File: src/rtl/console_paste_feeder.sv
// Queues host keyboard/paste bytes and feeds them one at a time to the PDP-8/I console
// transmitter, pacing characters so single-buffered console software keeps up.
module console_paste_feeder #(
  parameter int DEPTH        = 64,
  parameter int PACE_CYCLES  = 200000,
  parameter int CR_EXTRA     = 2000000,
  parameter bit LF_TO_CR     = 1'b1,
  parameter bit MARK_PARITY  = 1'b1,
  parameter int BUSY_TIMEOUT = 4
) (
  input  logic                   clk,
  input  logic                   rst,
  input  logic [7:0]             in_data,
  input  logic                   in_valid,
  output logic                   in_ready,
  input  logic                   flush,
  output logic [7:0]             out_data,
  output logic                   out_strobe,
  input  logic                   out_ready,
  output logic [$clog2(DEPTH):0] count,
  output logic                   busy
);

  localparam int AW      = $clog2(DEPTH);
  localparam int GAP_MAX = PACE_CYCLES + CR_EXTRA;
  localparam int GW      = (GAP_MAX > 0) ? $clog2(GAP_MAX + 1) : 1;
  localparam int TW      = (BUSY_TIMEOUT > 0) ? $clog2(BUSY_TIMEOUT + 1) : 1;

  localparam logic [GW-1:0] GAP_NORM = GW'(PACE_CYCLES);
  localparam logic [GW-1:0] GAP_CR   = GW'(PACE_CYCLES + CR_EXTRA);

  typedef enum logic [1:0] {IDLE, WAIT_BUSY, WAIT_IDLE, GAP} state_t;

  logic [7:0]    mem_q [DEPTH];
  logic [AW-1:0] wr_ptr_q, rd_ptr_q;
  logic [AW:0]   count_q;
  state_t        state_q;
  logic [7:0]    out_data_q;
  logic          out_strobe_q;
  logic          is_cr_q;
  logic [GW-1:0] gap_q;
  logic [TW-1:0] tmo_q;

  logic          push, pop;
  logic [7:0]    head_xlat;
  logic [GW-1:0] gap_load;

  assign in_ready = (count_q != (AW+1)'(DEPTH)) & ~flush;
  assign push     = in_valid & in_ready;
  assign pop      = (state_q == IDLE) & (count_q != '0) & out_ready & ~flush;
  assign gap_load = is_cr_q ? GAP_CR : GAP_NORM;

  // LF->CR first, then mark parity, so a translated LF also gets bit 7 forced.
  always_comb begin
    head_xlat = mem_q[rd_ptr_q];
    if (LF_TO_CR && (head_xlat[6:0] == 7'h0A)) head_xlat[6:0] = 7'h0D;
    if (MARK_PARITY) head_xlat[7] = 1'b1;
  end

  // NOTE: the storage array has no reset; pointers and count alone define which entries are valid.
  always_ff @(posedge clk) begin
    if (push) mem_q[wr_ptr_q] <= in_data;
  end

  always_ff @(posedge clk) begin
    if (rst || flush) begin
      wr_ptr_q <= '0;
      rd_ptr_q <= '0;
      count_q  <= '0;
    end else begin
      if (push) wr_ptr_q <= wr_ptr_q + AW'(1);
      if (pop)  rd_ptr_q <= rd_ptr_q + AW'(1);
      case ({push, pop})
        2'b10:   count_q <= count_q + (AW+1)'(1);
        2'b01:   count_q <= count_q - (AW+1)'(1);
        default: count_q <= count_q;
      endcase
    end
  end

  always_ff @(posedge clk) begin
    if (rst) begin
      state_q      <= IDLE;
      out_data_q   <= 8'h00;
      out_strobe_q <= 1'b0;
      is_cr_q      <= 1'b0;
      gap_q        <= '0;
      tmo_q        <= '0;
    end else begin
      out_strobe_q <= 1'b0;
      unique case (state_q)
        IDLE: begin
          if (pop) begin
            out_data_q   <= head_xlat;
            out_strobe_q <= 1'b1;
            is_cr_q      <= (head_xlat[6:0] == 7'h0D);
            tmo_q        <= '0;
            state_q      <= WAIT_BUSY;
          end
        end
        // A transmitter that never drops ready must not hang the feeder.
        WAIT_BUSY: begin
          if (!out_ready || (tmo_q == TW'(BUSY_TIMEOUT - 1))) state_q <= WAIT_IDLE;
          else tmo_q <= tmo_q + TW'(1);
        end
        WAIT_IDLE: begin
          if (out_ready) begin
            gap_q   <= gap_load;
            state_q <= (gap_load == '0) ? IDLE : GAP;
          end
        end
        GAP: begin
          if (flush || (gap_q <= GW'(1))) begin
            gap_q   <= '0;
            state_q <= IDLE;
          end else begin
            gap_q <= gap_q - GW'(1);
          end
        end
        default: state_q <= IDLE;
      endcase
    end
  end

  assign out_data   = out_data_q;
  assign out_strobe = out_strobe_q;
  assign count      = count_q;
  assign busy       = (state_q != IDLE) | (count_q != '0);

endmodule

File: config.mk
export PLATFORM = ihp-sg13g2
export DESIGN_NAME = console_paste_feeder
export DESIGN_NICKNAME = d
export VERILOG_FILES = /design/src/rtl/console_paste_feeder.sv
export SDC_FILE = /design/constraint.sdc
export NUM_CORES = 1
export LEC_CHECK = 0
export BUFFER_PORTS_ARGS = -buffer_cell sg13g2_buf_2
export CAP_MARGIN = 15
export CORE_ASPECT_RATIO = 0.9
export CORE_MARGIN = 17
export CORE_UTILIZATION = 55
export CTS_CLUSTER_SIZE = 4
export DETAILED_ROUTE_END_ITERATION = 8
export PLACE_DENSITY = 0.83
export SETUP_SLACK_MARGIN = 0.5
export SYNTH_ARGS = -nofsm -noshare
export SYNTH_HDL_FRONTEND = slang
export SYNTH_SLANG_ARGS = --single-unit
File: constraint.sdc
create_clock -name clk -period 1.77 [get_ports clk]
set_input_delay 0.177 -clock clk [delete_from_list [all_inputs] [get_ports clk]]
set_output_delay 0.177 -clock clk [all_outputs]
set_load 0.02 [all_outputs]
## Word level (Yosys, flattened, before mapping)

Memory sizes are Yosys's and may differ from the RTL's. A register that Yosys moved wholly into a read port is not among the register bits.
Index checks and enable logic that the tools add are counted.

| cells by class | value |
|---|---|
| shift-type cells | 0 |
| add/subtract/negate cells | 6 |
| bitwise operators | 8 |
| div/mod/pow operators | 0 |
| reductions and logical operators | 16 |
| multipliers | 0 |
| mux-type cells | 20 |
| order comparisons | 1 |
| equal/unequal tests | 14 |

Operators with widths:

| cell | count |
|---|---|
| 22-bit 2-to-1 mux | 3 |
| 22-bit one-hot mux with 2 select lines | 1 |
| 22-bit by 1-bit less-or-equal comparator with 1-bit output, second input constant | 1 |
| 22-bit logical NOT | 1 |
| 22-bit by 1-bit subtractor with 22-bit output, second input constant | 1 |
| 7-bit by 4-bit == test with 1-bit output, second input constant | 2 |
| 7-bit one-hot mux with 2 select lines | 1 |
| 6-bit by 1-bit adder with 6-bit output, second input constant | 2 |
| 6-bit 2-to-1 mux | 2 |
| 2-bit 2-to-1 mux | 5 |
| 2-bit != test, second input constant | 5 |
| 2-bit one-hot mux with 4 select lines | 1 |
| 2-bit nonzero test | 4 |
| 7-bit by 1-bit adder with 7-bit output, second input constant | 1 |
| 7-bit 2-to-1 mux | 1 |
| 7-bit != test, second input constant | 1 |
| 7-bit nonzero test | 1 |
| 7-bit by 1-bit subtractor with 7-bit output, second input constant | 1 |
| 2-bit == test, second input constant | 3 |
| 3-bit 2-to-1 mux | 2 |
| 3-bit one-hot mux with 2 select lines | 1 |
| 1-bit AND | 5 |
| 2-bit by 1-bit == test with 1-bit output, second input constant | 2 |
| 2-bit AND reduction | 2 |
| 11 further kinds | 16 |

| storage, ports and cells | value |
|---|---|
| memory bits (read-only) | 0 |
| output and inout bits | 18 |
| bits in registers | 56 |
| word-level logic and storage cells | 75 |
| memories | 1 |
| bits in writable memories | 512 |
| bits in latches | 0 |

Memories:

| name | words | bits a word | rd ports | clocked after Yosys merged registers in | wr ports | line | source |
|---|---|---|---|---|---|---|---|
| mem_q | 64 | 8 | 1 | 1 | 1 | 34 | `logic [7:0] mem_q [DEPTH];` |

## Depth between registers and ports, before layout

Gate-level depths: netlist of the first run.

| depth | value |
|---|---|
| depth in word-level cells | 6 |
| depth in mapped cells | 12 |
| mapped depth without buffers | 8 |

## Worst setup path before layout of the first run

No wires, ideal clock.

| path | value |
|---|---|
| path kind | register to register |
| from | register with a tool-made name |
| to | register out_data_q[2] (netlist: out_data[2]) |
| data arrival time | 1.414 ns |
| period minus slack after synthesis | 1.553 ns |
| cell stages (with the launch flop) | 11 |
| path slack | 0.217 ns |
| library setup time | 0.139 ns |
| data required time | 1.631 ns |
| path through | dfrbpq_1 -> buf_16 -> buf_16 -> buf_16 -> mux4_1 -> a22oi_1 -> a21o_1 -> nand3_1 -> nor4_2 -> nand3_1 -> a221oi_1 |

RTL lines:

| what | line | source |
|---|---|---|
| end signal, assigned | 94 | `out_data_q <= head_xlat;` |
| end, declared | 38 | `logic [7:0] out_data_q;` |

==> summary.txt, run 1 <==
Setup path
  • Critical path cell sequence: buf_2 -> buf_16 -> buf_16 -> buf_16 -> mux4_1 -> nand2b_1 -> nand4_1 -> o21ai_1 -> a21o_1 -> nor4_2 -> buf_2 -> buf_8 -> a221oi_1
  • Cell mode on critical path: buf_16
  • Delay-heaviest family, CP: compound AO/OA/AOI/OAI gates
  • CP max stage cell: dfrbpq_2
  • Buf+Inv Stages, Crit Path: 6
  • CP Capture Type: flip-flop
  • Worst Path Arrival: 2.50 ns
  • Worst path max stage delay: 0.24 ns
  • CP max FO: 6
  • Crit Path Class: reg2reg
  • CP required: 1.97 ns
  • Startpoint types: flip-flop

Routing
  • DRT antenna net count: 0
  • WL final: 131 mm
  • WL Metal4: 18.5 mm
  • DRT Pass-1 Iters: 5
  • Wirelength per Cell: 47.2 um
  • Metal2 Wirelength: 63.6 mm
  • Metal3 wire len: 48.0 mm
  • Remaining DRCs: 0
  • Top sig layer: Metal5
  • Initial drt markers: 2161
  • Vias/cell: 7.35
  • DR vias: 20353

Synth
  • Count of cell types in the netlist: 36
  • Most common cell in the netlist: dfrbpq_1
  • Xor and xnor fraction of the mapped netlist area: 0.871%
  • Top cells by count, synth: dfrbpq_1, mux2_1, nor2_1, mux4_1, buf_1
  • Mapped cell area: 45000 sq um
  • Yosys Warn Count: 1
  • Top FF cell, synth: dfrbpq_1
  • Simple-gate share of the synthesized area: 6.73%
  • Cell taking the most area after synthesis: dfrbpq_1
  • Largest family of logic cells by synthesized area: multiplexers
  • Mux contribution to synthesized area: 28.2%
  • Mapped Cells: 1807
  • Register area share after synthesis: 55.5%
  • Avg Inst Size Synth: 24.9 sq um
  • Compound-Gate Fraction of Synth Area: 2.39%
  • Yosys reg bits: 510
  • Area contributors post-synth: dfrbpq_1, mux2_1, mux4_1
  • Synth top area share: 55.5%

Power and ir drop
  • Psw: 6430 uW
  • Clock power share: 54.3%
  • Static Leak: 1.91 uW
  • Net Sw Frac: 17.3%
  • Comb pwr share: 3.2%
  • Reg power frac: 42.5%
  • Final total power: 37200 uW
  • Pwr dens: 605 nW/um^2
  • Total internal power: 30800 uW
  • Worst vdd ir: 8.45 mV

Floorplanning
  • Die Y: 305 um
  • FP Rows: 71
  • Die area: 102000 sq um
  • I/O pin total: 31
  • Initial core utilization: 55.7%
  • Die X: 335 um
  • # Taps: 0
  • Core area: 80800 sq um

Cells and area
  • Nets: 2772
  • Fillers: 2471
  • Antenna cells: 0
  • Synth-to-layout area growth: 36.8%
  • Share of cells above drive strength 1: 23.8%

Status
  • Status: complete, but fails checks
  • Violated checks: max-fanout violations, negative setup slack

Timing
  • Setup Viol. Count Final: 36
  • Final TNS setup: -3.18 ns
  • Max Clk Rate: 436 MHz
  • Final clock skew: 0.0157 ns
  • Setup ws final: -0.526 ns
  • Fin crit share: 130%
  • Clock period minus worst slack: 2.30 ns
  • Final Hold Vio Count: 0
  • Max-fanout violation count: 1
  • Slew @ Worst Pin: 0.380 ns
  • RSZ-0062 raised after global routing: true
  • Headroom to the max-slew limit: 84.9%
  • Fin. max-slew vios: 0

Clocking
  • Root buf cell: buf_16
  • Number of H-tree levels: 5
  • Skew-Pair Late Insertion Delay: 0.39 ns
  • CTS Hold Bufs: 0
  • CTS tree: done
  • CTS buffer count: 177
  • CTS Sinks: 510
  • Clock slew at reported path FFs: 0.02 ns
  • Maximum clock path buffer count: 4

Placed design
  • Placer congestion estimate: 0.510
  • Placed wire-length estimate: 61.1 mm
  • IO buf count: 29

GRT
  • Initial antenna violation count: 0
  • Global-route wire length before repair: 165 mm
  • Grt ovf: 0
  • GRT Overall Usage: 14.3%
  • Number of global-route vias before repair: 19035
  • Largest net degree at the start of global routing: 17

Run
  • Max-cap viol count: 0

Hold path
  • Min-Delay Path Class: in2reg
[stage by stage]
| stage | hold slack, ns | area (sq um) | instances | worst slack [ns] | util (%) |
|---|---|---|---|---|---|
| 3_3_place_gp | 0.263 | 49000 | 2369 | -0.235 | 60.7 |
| 6_report | 0.0842 | 61500 | 2769 | -0.526 | 76.2 |
| 3_5_place_dp | 0.275 | 49000 | 2369 | -0.264 | 60.7 |
| 5_1_grt | 0.0511 | 61500 | 2769 | -0.656 | 76.2 |
| 4_1_cts | 0.0247 | 60400 | 2709 | -0.168 | 74.7 |
| 2_1_floorplan | 0.253 | 49700 | 2316 | 0.261 | - |
[power groups by stage]
stage	clock (uW)	combinational [uW]	sequential, uW
after floorplan	0	552	15900
after global placement	0	734	15900
after detailed placement	0	754	15900
after CTS	19600	884	15800
after global routing	20600	1230	15800
final	20200	1180	15800
[registers in the layout (all words and copies together) (netlist names), named ones only]
register    count
state_q         2
out_data        8
wr_ptr_q        6
tmo_q           3
rd_ptr_q        6
mem_q         448
gap_q          22
is_cr_q         1
out_strobe      1
count           7
[worst reg2reg max path, stage by stage (launching register included)]
cell and delay, ns:
dfrbpq_2 0.24, buf_2 0.13, buf_16 0.09, buf_16 0.08
buf_16 0.08, mux4_1 0.24, nand2b_1 0.10, nand4_1 0.18
o21ai_1 0.24, a21o_1 0.18, nor4_2 0.07, buf_2 0.14
buf_8 0.10, a221oi_1 0.24
[layer usage]
metal	up-vias	global-route usage, %
Metal3	1784	19.9
Metal4	73	2.38
Metal2	10091	36.5
Metal5	-	0.214
Metal1	8405	-
[final timing paths]
check | startpoint | end | slack (ns) | depth (start not counted)
max reg2reg | flip-flop | out_data[1] | -0.53 | 13
min | in_data[3] | mem_q[25][3] | 0.08 | 2
max | flip-flop | out_data[1] | -0.53 | 13
min reg2reg | mem_q[58][5] | mem_q[58][5] | 0.32 | 1
[cell usage in the layout, fill, tap and decap left out, drive strengths merged]
cell type,netlist,final
a21o,5,5
a21oi,34,34
a221oi,10,10
a22oi,23,23
and2,11,11
and3,4,4
buf,221,673
dfrbpq,510,510
inv,15,16
mux2,465,465
mux4,111,111
nand2,43,43
nand2b,30,30
nand3,27,27
nand3b,3,3
nand4,8,8
nor2,145,145
nor2b,33,33
nor3,17,17
nor4,17,17
o21ai,34,34
or2,7,7
or3,1,1
or4,5,5
tiehi,1,510
xnor2,16,16
xor2,11,11
[layout make-up]
type | count | area, sq um | share of cell area, %
clock inverter | 1 | 7.26 | 0.0118
inverter | 15 | 81.6 | 0.133
timing repair buffer | 485 | 6720 | 10.9
tie | 510 | 3700 | 6.02
clock buffer | 188 | 8110 | 13.2
sequential | 510 | 25000 | 40.6
multi-input combinational | 1060 | 17900 | 29.1
[what timing repair did]
| item | CTS | global route |
|---|---|---|
| setup buffers | 151 | 60 |
| gates resized for setup | 182 | 137 |
| pin swaps | 112 | 90 |
| endpoints found under the setup margin | 503 | 512 |
[logic make-up after synthesis]
logic type	after synthesis
multiplexers	576
flip-flops	510
AND/OR/NAND/NOR	351
buffers and inverters	236
AO/OA/AOI/OAI	106
XOR/XNOR	27
other	1
Power figures use the tool's default switching activity.
==> run 2, diff against run 1 <==
Settings changed: PLACE_DENSITY 0.83 to 0.76.
==> summary.txt, run 2 (synthesis results as in run 1) <==
Run
  • Max-cap viol count: 0

Clocking
  • CTS tree: done
  • Clock slew at reported path FFs: 0.02 ns
  • Root buf cell: buf_16
  • CTS Sinks: 510
  • Maximum clock path buffer count: 4
  • Skew-Pair Late Insertion Delay: 0.39 ns
  • CTS buffer count: 177
  • Number of H-tree levels: 5

Cells and area
  • Largest register FFs: 448
  • Most frequent cells in the layout: tiehi, dfrbpq_1, mux2_1
  • Synth-to-layout area growth: 35.8%
  • Area of the multi-input gates: 17700 sq um
  • Final core utilization: 75.6%
  • Antenna cells: 0
  • Share of cells above drive strength 1: 21.7%
  • Non-Filler Instances: 2747
  • Nets: 2752
  • Most common cell after layout, fill and taps aside: tiehi
  • Register with the most flip-flops: mem_q
  • Fin area: 61100 sq um
  • Fillers: 2637
  • Register area: 25000 sq um

Timing
  • Slew @ Worst Pin: 0.393 ns
  • Fin crit share: 120%
  • Final clock skew: 0.0131 ns
  • Fin. max-slew vios: 0
  • Setup ws final: -0.358 ns
  • RSZ-0062 raised after global routing: true
  • Setup Viol. Count Final: 7
  • Headroom to the max-slew limit: 84.3%
  • Max-fanout violation count: 1
  • Clock period minus worst slack: 2.13 ns
  • Final Hold Vio Count: 0
  • Max Clk Rate: 470 MHz
  • Hold Slack: 0.0563 ns

Setup path
  • Cell mode on critical path: buf_8
  • CP required: 2.02 ns
  • R2r setup slk: -0.36 ns
  • Crit Path Class: reg2reg
  • Worst path max stage delay: 0.26 ns
  • Path depth of the worst reg2reg path: 14
  • CP max FO: 8
  • CP max stage cell: mux4_1
  • CP Capture Type: flip-flop
  • Startpoint types: flip-flop
  • FF-to-FF End: is_cr_q
  • Worst Path Arrival: 2.37 ns
  • Critical path cell sequence: buf_8 -> buf_16 -> mux4_1 -> a22oi_1 -> and2_1 -> a221oi_1 -> a221oi_1 -> buf_2 -> nor4_2 -> buf_2 -> buf_8 -> buf_8 -> nand2_2 -> o21ai_1

Power and ir drop
  • Pwr dens: 599 nW/um^2
  • Static Leak: 1.90 uW
  • Worst vdd ir: 13.5 mV
  • Final total power: 36600 uW

Floorplanning
  • Core area: 80800 sq um
  • I/O pin total: 31
  • Die X: 335 um
  • Initial core utilization: 55.7%
  • Die area: 102000 sq um
  • FP Rows: 71
  • Die Y: 305 um
  • # Taps: 0

GRT
  • Largest net degree at the start of global routing: 17
  • Number of global-route vias before repair: 17701
  • GRT Overall Usage: 12.0%
  • Initial antenna violation count: 0
  • Global-route wire length before repair: 142 mm
  • Grt ovf: 0

Hold path
  • Hold Path Sink: mem_q[37][6]
  • Hold Startpoint: in_data[6]
  • Hold depth: 2
  • Min-Delay Path Class: in2reg

Routing
  • DRT antenna net count: 0
  • DR vias: 17633
  • Vias/cell: 6.42
  • Wirelength per Cell: 37.4 um
  • WL final: 103 mm
  • DRT Pass-1 Iters: 5
  • Remaining DRCs: 0
  • Initial drt markers: 1137

Placed design
  • Placed wire-length estimate: 61.6 mm
  • Post-DP Area: 49200 sq um
  • Placer congestion estimate: 0.484
  • IO buf count: 29
  • Placed Cells: 2376

Status
  • Status: complete, but fails checks
  • Violated checks: max-fanout violations, negative setup slack
run 2: cell count changes in the layout (fill, tap and decap cells not counted), sizes merged:
cell / before / now
dlygate4sd3: 0 / 1
buf: 673 / 650
run 2: cell type report:
class / instances / area share, %
clock inverter: 1 / 0.0119
multi-input combinational: 1060 / 29.0
timing repair buffer: 465 / 10.6
clock buffer: 186 / 13.3
sequential: 510 / 40.9
inverter: 15 / 0.134
tie: 510 / 6.06
run 2: power by group:
part	internal (uW)	switching, uW
sequential	15800	54.0
clock	14600	5190
combinational	393	642
run 2: timing repair:
action,CTS,global route
resized for setup,122,140
pin swaps,87,79
hold endpoints to repair,3,0
endpoints found under the setup margin,504,513
setup buffers,119,64
hold buffers,1,0
run 2: through the flow:
stage	setup TNS, ns	setup WS (ns)
floorplan	0	0.261
global placement	-0.811	-0.215
detailed placement	-0.821	-0.215
CTS	-0.726	-0.161
global route	-2.17	-0.457
finish	-1.54	-0.358
run 2: worst max-delay path, delay by kind of cell, from the launching register on:
family,cells,cell delay (ns)
buf+inv,6,0.62
compound gates,4,0.55
simple gates,3,0.30
mux,1,0.26
flops,1,0.24
run 2: routing by layer:
| metal | wire length [um] | global-route usage (%) | vias up | share of wire (%) |
|---|---|---|---|---|
| Metal1 | - | - | 8339 | - |
| Metal2 | 53100 | 29.7 | 8480 | 52 |
| Metal3 | 42700 | 18.8 | 796 | 42 |
| Metal4 | 6640 | 0.663 | 18 | 6.5 |
| Metal5 | 172 | 0 | - | 0.17 |
run 2: how the worst max path moves through the flow:
| stage | startpoint | end | slack [ns] |
|---|---|---|---|
| floorplan | flip-flop | out_data[2] | 0.26 |
| global placement | flip-flop | is_cr_q | -0.21 |
| detailed placement | flip-flop | is_cr_q | -0.21 |
| CTS | flip-flop | out_data[2] | -0.16 |
| global route | flip-flop | out_data[2] | -0.46 |
| finish | flip-flop | is_cr_q | -0.36 |
